$ cat config.mk
export PLATFORM = ihp-sg13g2
export DESIGN_NAME = alu_mdu
export DESIGN_NICKNAME = d
export VERILOG_FILES = /design/src/rtl/alu_pkg.sv /design/src/rtl/alu_mdu_div_iter.sv /design/src/rtl/alu_mdu.sv
export SDC_FILE = /design/constraint.sdc
export NUM_CORES = 2
export LEC_CHECK = 0
export BUFFER_PORTS_ARGS = -buffer_cell sg13g2_buf_2
export CORE_UTILIZATION = 35
export CTS_CLUSTER_DIAMETER = 200
export DETAILED_ROUTE_END_ITERATION = 10
export HOLD_SLACK_MARGIN = 0.06
export SYNTH_ARGS = -nofsm -noshare
export SYNTH_HDL_FRONTEND = slang
export SYNTH_HIERARCHICAL = 1
export SYNTH_SLANG_ARGS = --single-unit
$ cat constraint.sdc
create_clock -name clk -period 13.8 [get_ports clk]
set_input_delay 0.69 -clock clk [delete_from_list [all_inputs] [get_ports clk]]
set_output_delay 0.69 -clock clk [all_outputs]
set_load 0.02 [all_outputs]
$ cat src/rtl/alu_pkg.sv
// Shared op codes, M-extension funct3 encoding, FSM states and special divide results
// for the alu_mdu execute unit.
package alu_pkg;
   localparam logic [3:0] ALU_ADD  = 4'b0000;
   localparam logic [3:0] ALU_PASS = 4'b0001;
   localparam logic [3:0] ALU_AND  = 4'b0010;
   localparam logic [3:0] ALU_OR   = 4'b0011;
   localparam logic [3:0] ALU_XOR  = 4'b0100;
   localparam logic [3:0] ALU_SLL  = 4'b0101;
   localparam logic [3:0] ALU_SRL  = 4'b0110;
   localparam logic [3:0] ALU_SRA  = 4'b0111;
   localparam logic [3:0] ALU_BEQ  = 4'b1000;
   localparam logic [3:0] ALU_BNE  = 4'b1001;
   localparam logic [3:0] ALU_SUB  = 4'b1010;
   localparam logic [3:0] ALU_DIFF = 4'b1011;
   localparam logic [3:0] ALU_SLT  = 4'b1100;
   localparam logic [3:0] ALU_BGE  = 4'b1101;
   localparam logic [3:0] ALU_SLTU = 4'b1110;
   localparam logic [3:0] ALU_BGEU = 4'b1111;

   typedef enum logic [2:0] {
      F3_MUL, F3_MULH, F3_MULHSU, F3_MULHU, F3_DIV, F3_DIVU, F3_REM, F3_REMU
   } m_funct_e;

   typedef enum logic [1:0] {IDLE, MUL, DIV} state_e;

   // Sliced down to the datapath width at the point of use (W <= 64).
   localparam int SPEC_MAX_W = 64;
   localparam logic [SPEC_MAX_W-1:0] DIVZ_QUO = '1;
   localparam logic [SPEC_MAX_W-1:0] OVF_REM  = '0;
endpackage

$ cat src/rtl/alu_mdu_div_iter.sv
// Iterative unsigned restoring divider: one quotient bit per cycle, W cycles.
// The first step is taken on the start cycle straight from the operands.
module div_iter #(
   parameter int W = 32
) (
   input  logic         clk,
   input  logic         rst,
   input  logic         start,
   input  logic [W-1:0] dividend,
   input  logic [W-1:0] divisor,
   output logic         done,
   output logic [W-1:0] quo,
   output logic [W-1:0] rem
);
   localparam int CW = $clog2(W + 1);

   logic [W-1:0]  d_q, src_q, src_r, src_d, nxt_r;
   logic [W:0]    r_sh, trial;
   logic [CW-1:0] cnt;
   logic          run, take;

   always_comb begin
      src_q = start ? dividend : quo;
      src_r = start ? '0 : rem;
      src_d = start ? divisor : d_q;
      r_sh  = {src_r, src_q[W-1]};
      trial = r_sh - {1'b0, src_d};
      // No borrow means the shifted remainder covers the divisor.
      take  = !trial[W];
      nxt_r = take ? trial[W-1:0] : r_sh[W-1:0];
   end

   always_ff @(posedge clk) begin
      if (rst) begin
         run  <= 1'b0;
         done <= 1'b0;
         cnt  <= '0;
         quo  <= '0;
         rem  <= '0;
         d_q  <= '0;
      end else begin
         done <= 1'b0;
         if (start) begin
            quo <= {src_q[W-2:0], take};
            rem <= nxt_r;
            d_q <= divisor;
            cnt <= CW'(1);
            run <= 1'b1;
         end else if (run) begin
            quo <= {src_q[W-2:0], take};
            rem <= nxt_r;
            cnt <= cnt + CW'(1);
            if (cnt == CW'(W - 1)) begin
               run  <= 1'b0;
               done <= 1'b1;
            end
         end
      end
   end
endmodule

$ cat src/rtl/alu_mdu.sv
// Execute-stage ALU with RV32M multiply/divide: base ops return next cycle,
// MUL* after MUL_LAT cycles, DIV*/REM* after W+1 cycles, all behind valid/ready.
module alu_mdu
   import alu_pkg::*;
#(
   parameter int W       = 32,
   parameter int MUL_LAT = 2
) (
   input  logic         clk,
   input  logic         rst,
   input  logic         in_valid,
   output logic         in_ready,
   input  logic         md_sel,
   input  logic [3:0]   ALUctrl,
   input  logic [W-1:0] N1,
   input  logic [W-1:0] N2,
   output logic         out_valid,
   input  logic         out_ready,
   output logic [W-1:0] out,
   output logic         flag,
   output logic         busy
);
   localparam int SHW = $clog2(W);
   localparam logic [1:0] MUL_LAST = 2'(MUL_LAT > 1 ? MUL_LAT - 2 : 0);
   localparam int MUL_RD = MUL_LAT > 1 ? MUL_LAT - 2 : 0;

   state_e state, state_nxt;
   logic   accept;

   assign in_ready = (state == IDLE) && (!out_valid || out_ready);
   assign accept   = in_valid && in_ready;
   assign busy     = (state != IDLE);

   // Base ALU
   logic [W:0]     sub_full;
   logic [W-1:0]   diff, alu_res;
   logic [SHW-1:0] sh;
   logic           c_flag, z_flag, s_flag, v_flag, lt, alu_flag;

   assign sub_full = {1'b0, N1} + {1'b0, ~N2} + {{W{1'b0}}, 1'b1};
   assign diff     = sub_full[W-1:0];
   assign c_flag   = sub_full[W];
   assign z_flag   = (diff == '0);
   assign s_flag   = diff[W-1];
   assign v_flag   = (N1[W-1] != N2[W-1]) && (diff[W-1] != N1[W-1]);
   assign lt       = s_flag ^ v_flag;
   assign sh       = N2[SHW-1:0];

   always_comb begin
      alu_res  = diff;
      alu_flag = 1'b1;
      case (ALUctrl)
         ALU_ADD:  alu_res = N1 + N2;
         ALU_PASS: alu_res = N2;
         ALU_AND:  alu_res = N1 & N2;
         ALU_OR:   alu_res = N1 | N2;
         ALU_XOR:  alu_res = N1 ^ N2;
         ALU_SLL:  alu_res = N1 << sh;
         ALU_SRL:  alu_res = N1 >> sh;
         ALU_SRA:  alu_res = $signed(N1) >>> sh;
         ALU_BEQ:  alu_flag = z_flag;
         ALU_BNE:  alu_flag = !z_flag;
         ALU_SUB:  alu_flag = 1'b0;
         ALU_DIFF: alu_flag = 1'b1;
         ALU_SLT:  begin alu_flag = lt;      alu_res = {{(W-1){1'b0}}, lt};      end
         ALU_BGE:  alu_flag = !lt;
         ALU_SLTU: begin alu_flag = !c_flag; alu_res = {{(W-1){1'b0}}, !c_flag}; end
         ALU_BGEU: alu_flag = c_flag;
         default:  ;
      endcase
   end

   // Multiplier: full 2W product, then a MUL_LAT-1 stage delay pipe
   m_funct_e     f3;
   logic [2*W-1:0] a_ext, b_ext, prod;
   logic [W-1:0] mul_res;
   logic [W-1:0] mul_pipe [MUL_LAT];
   logic [1:0]   mul_cnt;

   assign f3      = m_funct_e'(ALUctrl[2:0]);
   assign a_ext   = (f3 == F3_MULH || f3 == F3_MULHSU) ? {{W{N1[W-1]}}, N1} : {{W{1'b0}}, N1};
   assign b_ext   = (f3 == F3_MULH) ? {{W{N2[W-1]}}, N2} : {{W{1'b0}}, N2};
   assign prod    = a_ext * b_ext;
   assign mul_res = (f3 == F3_MUL) ? prod[W-1:0] : prod[2*W-1:W];

   always_ff @(posedge clk) begin
      mul_pipe[0] <= mul_res;
      for (int i = 1; i < MUL_LAT; i++) mul_pipe[i] <= mul_pipe[i-1];
   end

   // Divider: sign handling and special cases around the unsigned iterator
   logic         div_signed, div_rem, div_zero, div_ovf, div_sp, div_start, div_done;
   logic         neg_q, neg_r, rem_sel;
   logic [W-1:0] a_mag, b_mag, spec_res, d_quo, d_rem, div_fix;

   assign div_signed = !ALUctrl[0];
   assign div_rem    = ALUctrl[1];
   assign div_zero   = (N2 == '0);
   assign div_ovf    = div_signed && (N1 == {1'b1, {(W-1){1'b0}}}) && (N2 == '1);
   assign div_sp     = div_zero || div_ovf;
   assign spec_res   = div_rem ? (div_zero ? N1 : OVF_REM[W-1:0])
                               : (div_zero ? DIVZ_QUO[W-1:0] : N1);
   assign a_mag      = (div_signed && N1[W-1]) ? -N1 : N1;
   assign b_mag      = (div_signed && N2[W-1]) ? -N2 : N2;
   assign div_start  = accept && md_sel && ALUctrl[2] && !div_sp;
   assign div_fix    = rem_sel ? (neg_r ? -d_rem : d_rem) : (neg_q ? -d_quo : d_quo);

   div_iter #(.W(W)) u_div (
      .clk(clk), .rst(rst), .start(div_start), .dividend(a_mag), .divisor(b_mag),
      .done(div_done), .quo(d_quo), .rem(d_rem)
   );

   always_ff @(posedge clk) begin
      if (rst) state <= IDLE;
      else     state <= state_nxt;
   end

   always_comb begin
      state_nxt = state;
      case (state)
         IDLE: if (accept && md_sel) begin
            if (!ALUctrl[2]) begin
               if (MUL_LAT > 1) state_nxt = MUL;
            end else if (!div_sp) state_nxt = DIV;
         end
         MUL:     if (mul_cnt == MUL_LAST) state_nxt = IDLE;
         DIV:     if (div_done) state_nxt = IDLE;
         default: state_nxt = IDLE;
      endcase
   end

   always_ff @(posedge clk) begin
      if (rst) begin
         out_valid <= 1'b0;
         out       <= '0;
         flag      <= 1'b0;
         mul_cnt   <= '0;
         neg_q     <= 1'b0;
         neg_r     <= 1'b0;
         rem_sel   <= 1'b0;
      end else begin
         if (out_valid && out_ready) out_valid <= 1'b0;
         mul_cnt <= (state == MUL) ? mul_cnt + 2'd1 : 2'd0;
         if (accept) begin
            if (!md_sel) begin
               out <= alu_res; flag <= alu_flag; out_valid <= 1'b1;
            end else if (!ALUctrl[2]) begin
               if (MUL_LAT == 1) begin out <= mul_res; flag <= 1'b1; out_valid <= 1'b1; end
            end else if (div_sp) begin
               out <= spec_res; flag <= 1'b1; out_valid <= 1'b1;
            end else begin
               neg_q   <= div_signed && (N1[W-1] ^ N2[W-1]);
               neg_r   <= div_signed && N1[W-1];
               rem_sel <= div_rem;
            end
         end
         if (state == MUL && mul_cnt == MUL_LAST) begin
            out <= mul_pipe[MUL_RD]; flag <= 1'b1; out_valid <= 1'b1;
         end
         if (state == DIV && div_done) begin
            out <= div_fix; flag <= 1'b1; out_valid <= 1'b1;
         end
      end
   end
endmodule

Word level (Yosys, flattened, before mapping)
Memory sizes are Yosys's and may differ from the RTL's.
Index checks and enable logic that the tools add are counted.
{"block": "classes", "addsub": 10, "shift": 3, "n_reduce_logical": 39, "div_mod_pow": 0, "muxes": 52, "eq_ne": 29, "n_mul": 1, "n_lt_le_gt_ge": 0, "bitwise": 9}
{"op": "$mux W32", "n": 23}
{"op": "$pmux W32 S10", "n": 1}
{"op": "$mux W64", "n": 2}
{"op": "$neg A32 Y32", "n": 4}
{"op": "$eq A32 B32 Y1 const B", "n": 2}
{"op": "$logic_not A32 Y1", "n": 2}
{"op": "$mul A64 B64 Y64", "n": 1}
{"op": "$add A32 B32 Y33", "n": 1}
{"op": "$add A33 B1 Y33 const B", "n": 1}
{"op": "$sub A33 B32 Y33", "n": 1}
{"op": "$add A32 B32 Y32", "n": 1}
{"op": "$and A32 B32 Y32", "n": 1}
{"op": "$not A32 Y32", "n": 1}
{"op": "$or A32 B32 Y32", "n": 1}
{"op": "$shl A32 B5 Y32", "n": 1}
{"op": "$shr A32 B5 Y32", "n": 1}
{"op": "$sshr A32 B5 Y32", "n": 1}
{"op": "$xor A32 B32 Y32", "n": 1}
{"op": "$eq A4 B4 Y1 const B", "n": 7}
{"op": "$mux W1", "n": 19}
{"op": "$eq A4 B3 Y1 const B", "n": 4}
{"op": "$logic_and A1 B1 Y1", "n": 14}
{"op": "$mux W2", "n": 5}
{"op": "$eq A4 B2 Y1 const B", "n": 2}
{"op": "28 further kinds", "n": 46}
{"block": "word_totals", "input_bits": 73, "memories": 1, "ramBits": 64, "rom_bits": 0, "elab_cells": 159, "reg_bits": 145, "latch_bits": 0, "out_inout_bits": 36}
{"name": "mul_pipe", "depth": 2, "word_bits": 32, "read_ports": 1, "rd_clocked_by_memory_dff": 0, "wr": 2, "line_no": "alu_mdu.sv:77", "source": "logic [W-1:0] mul_pipe [MUL_LAT];"}

Depth between registers and ports, before layout
{"block": "depth", "ltp_word": 12, "ltp_mapped": 59, "ltp_nobuf": 41}

By module
Netlist, hierarchy kept.
{"module": "alu_mdu", "seq_area_each_um2": 3576.2, "area_each_um2": 153738.7, "cells_each": 14562, "instances": 1}
{"module": "div_iter", "seq_area_each_um2": 5094.8, "area_each_um2": 13531.1, "cells_each": 978, "instances": 1}

Least setup slack after synthesis
OpenSTA, ideal clock, no wires.
{"block": "synth_path", "kind": "input to register", "startpoint": "input port N2[5]", "endpoint": "memory mul_pipe[0][31]", "setup_ns": 0.127, "cell_stages": 54, "n_path_buf": 13, "arrival_time_ns": 6.404, "required_time_ns": 13.673, "setup_slack_ns": 7.269, "path_cell_list": "buf_8 > buf_16 > nand4_1 > o21ai_1 > buf_1 > xor2_1 > xnor2_1 > nor3_1 > or3_1 > buf_2 > and2_1 > buf_2 > xnor2_1 > buf_4 > and3_2 > buf_4 > nor3_1 > o21ai_1 > (+18 left out) > buf_8 > nor4_2 > or2_2 > buf_8 > a221oi_1 > or2_2 > buf_8 > a22oi_1 > nor4_2 > o21ai_1 > a21o_1 > or2_1 > buf_8 > a221oi_1 > nor3_1 > nor4_2 > xnor2_1 > o21ai_1"}
{"item": "start, declared", "line_no": "alu_mdu.sv:16", "source": "input logic [W-1:0] N2,"}
{"item": "end, declared", "line_no": "alu_mdu.sv:77"}

Final worst setup path
{"block": "layout_path", "startpoint": "input port N2[1]", "endpoint": "register u_div.rem[11]"}
{"block": "layout_via", "elab_chain_len": 10, "word_cells_on_any_way": 16, "classes_between": "add/sub: 2; eq/ne: 1; mux: 7; reduce/logical: 6"}
{"item": "branches (longest 10 deep; another with $sub A33 B32 Y33)"}
{"item": "end signal, assigned", "line_no": "alu_mdu_div_iter.sv:45", "source": "rem <= nxt_r;"}
{"item": "end signal, assigned", "line_no": "alu_mdu_div_iter.sv:51", "source": "rem <= nxt_r;"}
{"item": "end, declared", "line_no": "alu_mdu_div_iter.sv:13", "source": "output logic [W-1:0] rem"}
Several ways; the timed one is not identified. The select of a mux whose other input is x is not followed.
A chain may end at the register's enable or synchronous reset.

==> flow_metrics.tcl <==
set metrics [dict create \
    min-delay-start "u_div/cnt[5]" \
    ant_nets 0 \
    numPlacedInstances 15070 \
    htreeDepth 5 \
    io_buffers 108 \
    fin_tns_setup_ns 0 \
    rr_startpoint "state[1]" \
    timing.fmax_ghz 0.1083 \
    synth.top_cell.area_share_pct 20.05 \
    wirelength_metal2_um 204700 \
    drv_fanout 1 \
    cts.sinks 177 \
    die_x_um 726.3 \
    nWellTaps 0 \
    cap_viol_max_count 0 \
    synth.avg_cell_area_um2 10.76 \
    cp_top_family "simple AND/OR/NAND/NOR gates" \
    die_y_um 726.3 \
    yosysMostFrequentCell "nand2_1" \
    yosys-top-cells-area "xnor2_1 (20%), nand2_1 (10%), o21ai_1 (8.9%), xor2_1 (6.6%), a21oi_1 (6.3%)" \
    area_growth_pct -4.757 \
    cp_common_cell "buf_1" \
    crit_buf_inv 14 \
    synthesis.area_um2 167300 \
    syn_inst 15540 \
    fin_crit_sh_pct 66.93 \
    cts_hold_buf 0 \
    synth_cell_types 47 \
    grt_pass1_vias 93730 \
    critPathRequiredTime_ns 13.97 \
    metal3_length_um 222300 \
    yosysSeqAreaShare_pct 5.184 \
    cp.arrival_ns 9.41 \
    final_hold_viol_count 0 \
    fp.dieArea_um2 527600 \
    path_clk_slew_ns 0.02 \
    timing.final.max_slew_violations 0 \
    clockBufferDepth 3 \
    clk_latency_ns 0.31 \
    holdPathStages 1 \
    yosysWarnings 4 \
    path_class "primary input to flip-flop" \
    synthFlopType "dfrbpq_1" \
    status "complete, but fails checks" \
    worst_slew_pin_slew_ns 0.8588 \
    num_io_pins 109 \
    finalCriticalPeriod_ns 9.236 \
    drt_iter0_drc 8963 \
    cp_max_fo 8 \
    hp-class "flip-flop to flip-flop" \
    rrSetupSlack_ns 8.77 \
    place_hpwl_um 417000 \
    first_pass_iters 5 \
    setup_viol 0 \
    end_kind "flip-flop" \
    grt_max_degree 17 \
    cts_buffers 49 \
    place.gp.congestion 0.6140 \
    coreArea_um2 475200 \
    grt.overflow.total 0 \
    rsz0062_at_grt "no" \
    route.metal4.wl_um 46840 \
    fin_cells 15140 \
    min_to "u_div/done" \
    wl_per_cell_um 31.77 \
    routed.top_layer "Metal5" \
    cts_root_buf "buf_16" \
    rows 182 \
    r2r-end "u_div/rem[11]" \
    antenna_found_initial 8 \
    ys_seq_elements 177 \
    slew_headroom_pct 65.75 \
    fin_worst_skew_ns 0.02064 \
    cp_slowest_stage_delay_ns 0.63 \
    drc 0 \
    cts_tree "done" \
    violations "fanout limit" \
    track_usage_pct 11.13 \
    synthTopCellsByCount "nand2_1 (2377), xnor2_1 (2310), o21ai_1 (1639)" \
    drive_gt1_share_pct 1.777 \
    drt-total-wl_um 481000 \
    ctsResizeCount 0 \
    crit_slowest_cell "nor3_1" \
    start_util_pct 35.20 \
    viasPerCell 6.859 \
    postCtsSetupRepairBufs 0 \
    ff2ff_path_depth 24 \
    yosys.area.top_type "xnor2_1" \
    cp-start-kind "primary input" \
    final_nets 15200 \
    vias 103800 \
    grt_first_pass_wirelength_um 688200 \
]
-- placed cells by master (no fill, tap or decap), drive strengths merged, types with 176 or more instances in the layout --
cell type,instances
nand2,2402
xnor2,2310
o21ai,1639
nor2,1305
buf,1277
a21oi,1191
xor2,759
inv,396
a22oi,377
a21o,355
nand2b,336
and2,328
nand3,311
or2,302
nor3,276
nand4,273
nor2b,243
mux2,204
dfrbpq,177
tiehi,177
a221oi,176
-- worst reg2reg max path, delay by kind of cell (launching register included) --
family / cells / stage delay (ns)
AND/OR/NAND/NOR: 10 / 2.21
AO/OA/AOI/OAI: 6 / 0.92
flip-flops: 1 / 0.23
buffers and inverters: 8 / 1.53
-- state kept, by name, indices dropped and copies added (netlist names) --
signal and cells:
mul_pipe 32, out 32, u_div/d_q 32, u_div/quo 32, u_div/rem 32, u_div/cnt 6, mul_cnt 2, state 2
flag 1, neg_q 1, neg_r 1, out_valid 1, rem_sel 1, u_div/done 1, u_div/run 1
-- layer usage --
metal | track usage (%) | up-vias
Metal4 | 0.9410 | 333
Metal1 | - | 50030
Metal5 | 0.4932 | -
Metal3 | 18.99 | 5338
Metal2 | 24.49 | 48140
-- kinds of logic after synthesis --
logic type	after synthesis	synth area share, %
AND/OR/NAND/NOR	6096	30.20
AO/OA/AOI/OAI	3738	22.11
XOR/XNOR	3069	26.63
buffers and inverters	2252	13.61
multiplexers	206	2.258
flip-flops	177	5.184
other	2	0.008678
-- stage by stage --
| step | hold WS, ns | setup slack [ns] | utilization (%) | instance area [µm²] |
|---|---|---|---|---|
| 2_1_floorplan | 0.2658 | 7.269 | - | 168600 |
| 3_3_place_gp | 0.2870 | 5.030 | 33.04 | 157000 |
| 3_5_place_dp | 0.2890 | 4.837 | 33.04 | 157000 |
| 4_1_cts | 0.2885 | 5.190 | 33.52 | 159300 |
| 5_1_grt | 0.3085 | 4.350 | 33.53 | 159300 |
| 6_report | 0.2901 | 4.564 | 33.53 | 159300 |
-- final cells by class --
class / count / area (µm²)
Sequential cell: 177 / 8671
Antenna cell: 4 / 21.77
Fill cell: 32720 / 315900
Clock inverter: 15 / 81.65
Inverter: 381 / 2094
Multi-Input combinational cell: 13110 / 135800
Clock buffer: 49 / 2223
Tie cell: 177 / 1285
Timing Repair Buffer: 1228 / 9112
-- how the worst max path moves through the flow --
stage / startpoint / to / slack, ns / cells after the start
final: N2[1] / u_div/rem[11] / 4.56 / 40
after global routing: N2[1] / u_div/rem[11] / 4.35 / 40
after CTS: N2[1] / u_div/rem[2] / 5.19 / 40
after detailed placement: N2[1] / u_div/rem[11] / 4.84 / 40
after global placement: N2[1] / u_div/rem[11] / 5.03 / 40
after floorplan: N2[5] / mul_pipe[0][31] / 7.27 / 54
Power is not shown: default switching activity piles up to over one toggle a cycle in this logic, so the estimate is an artifact.
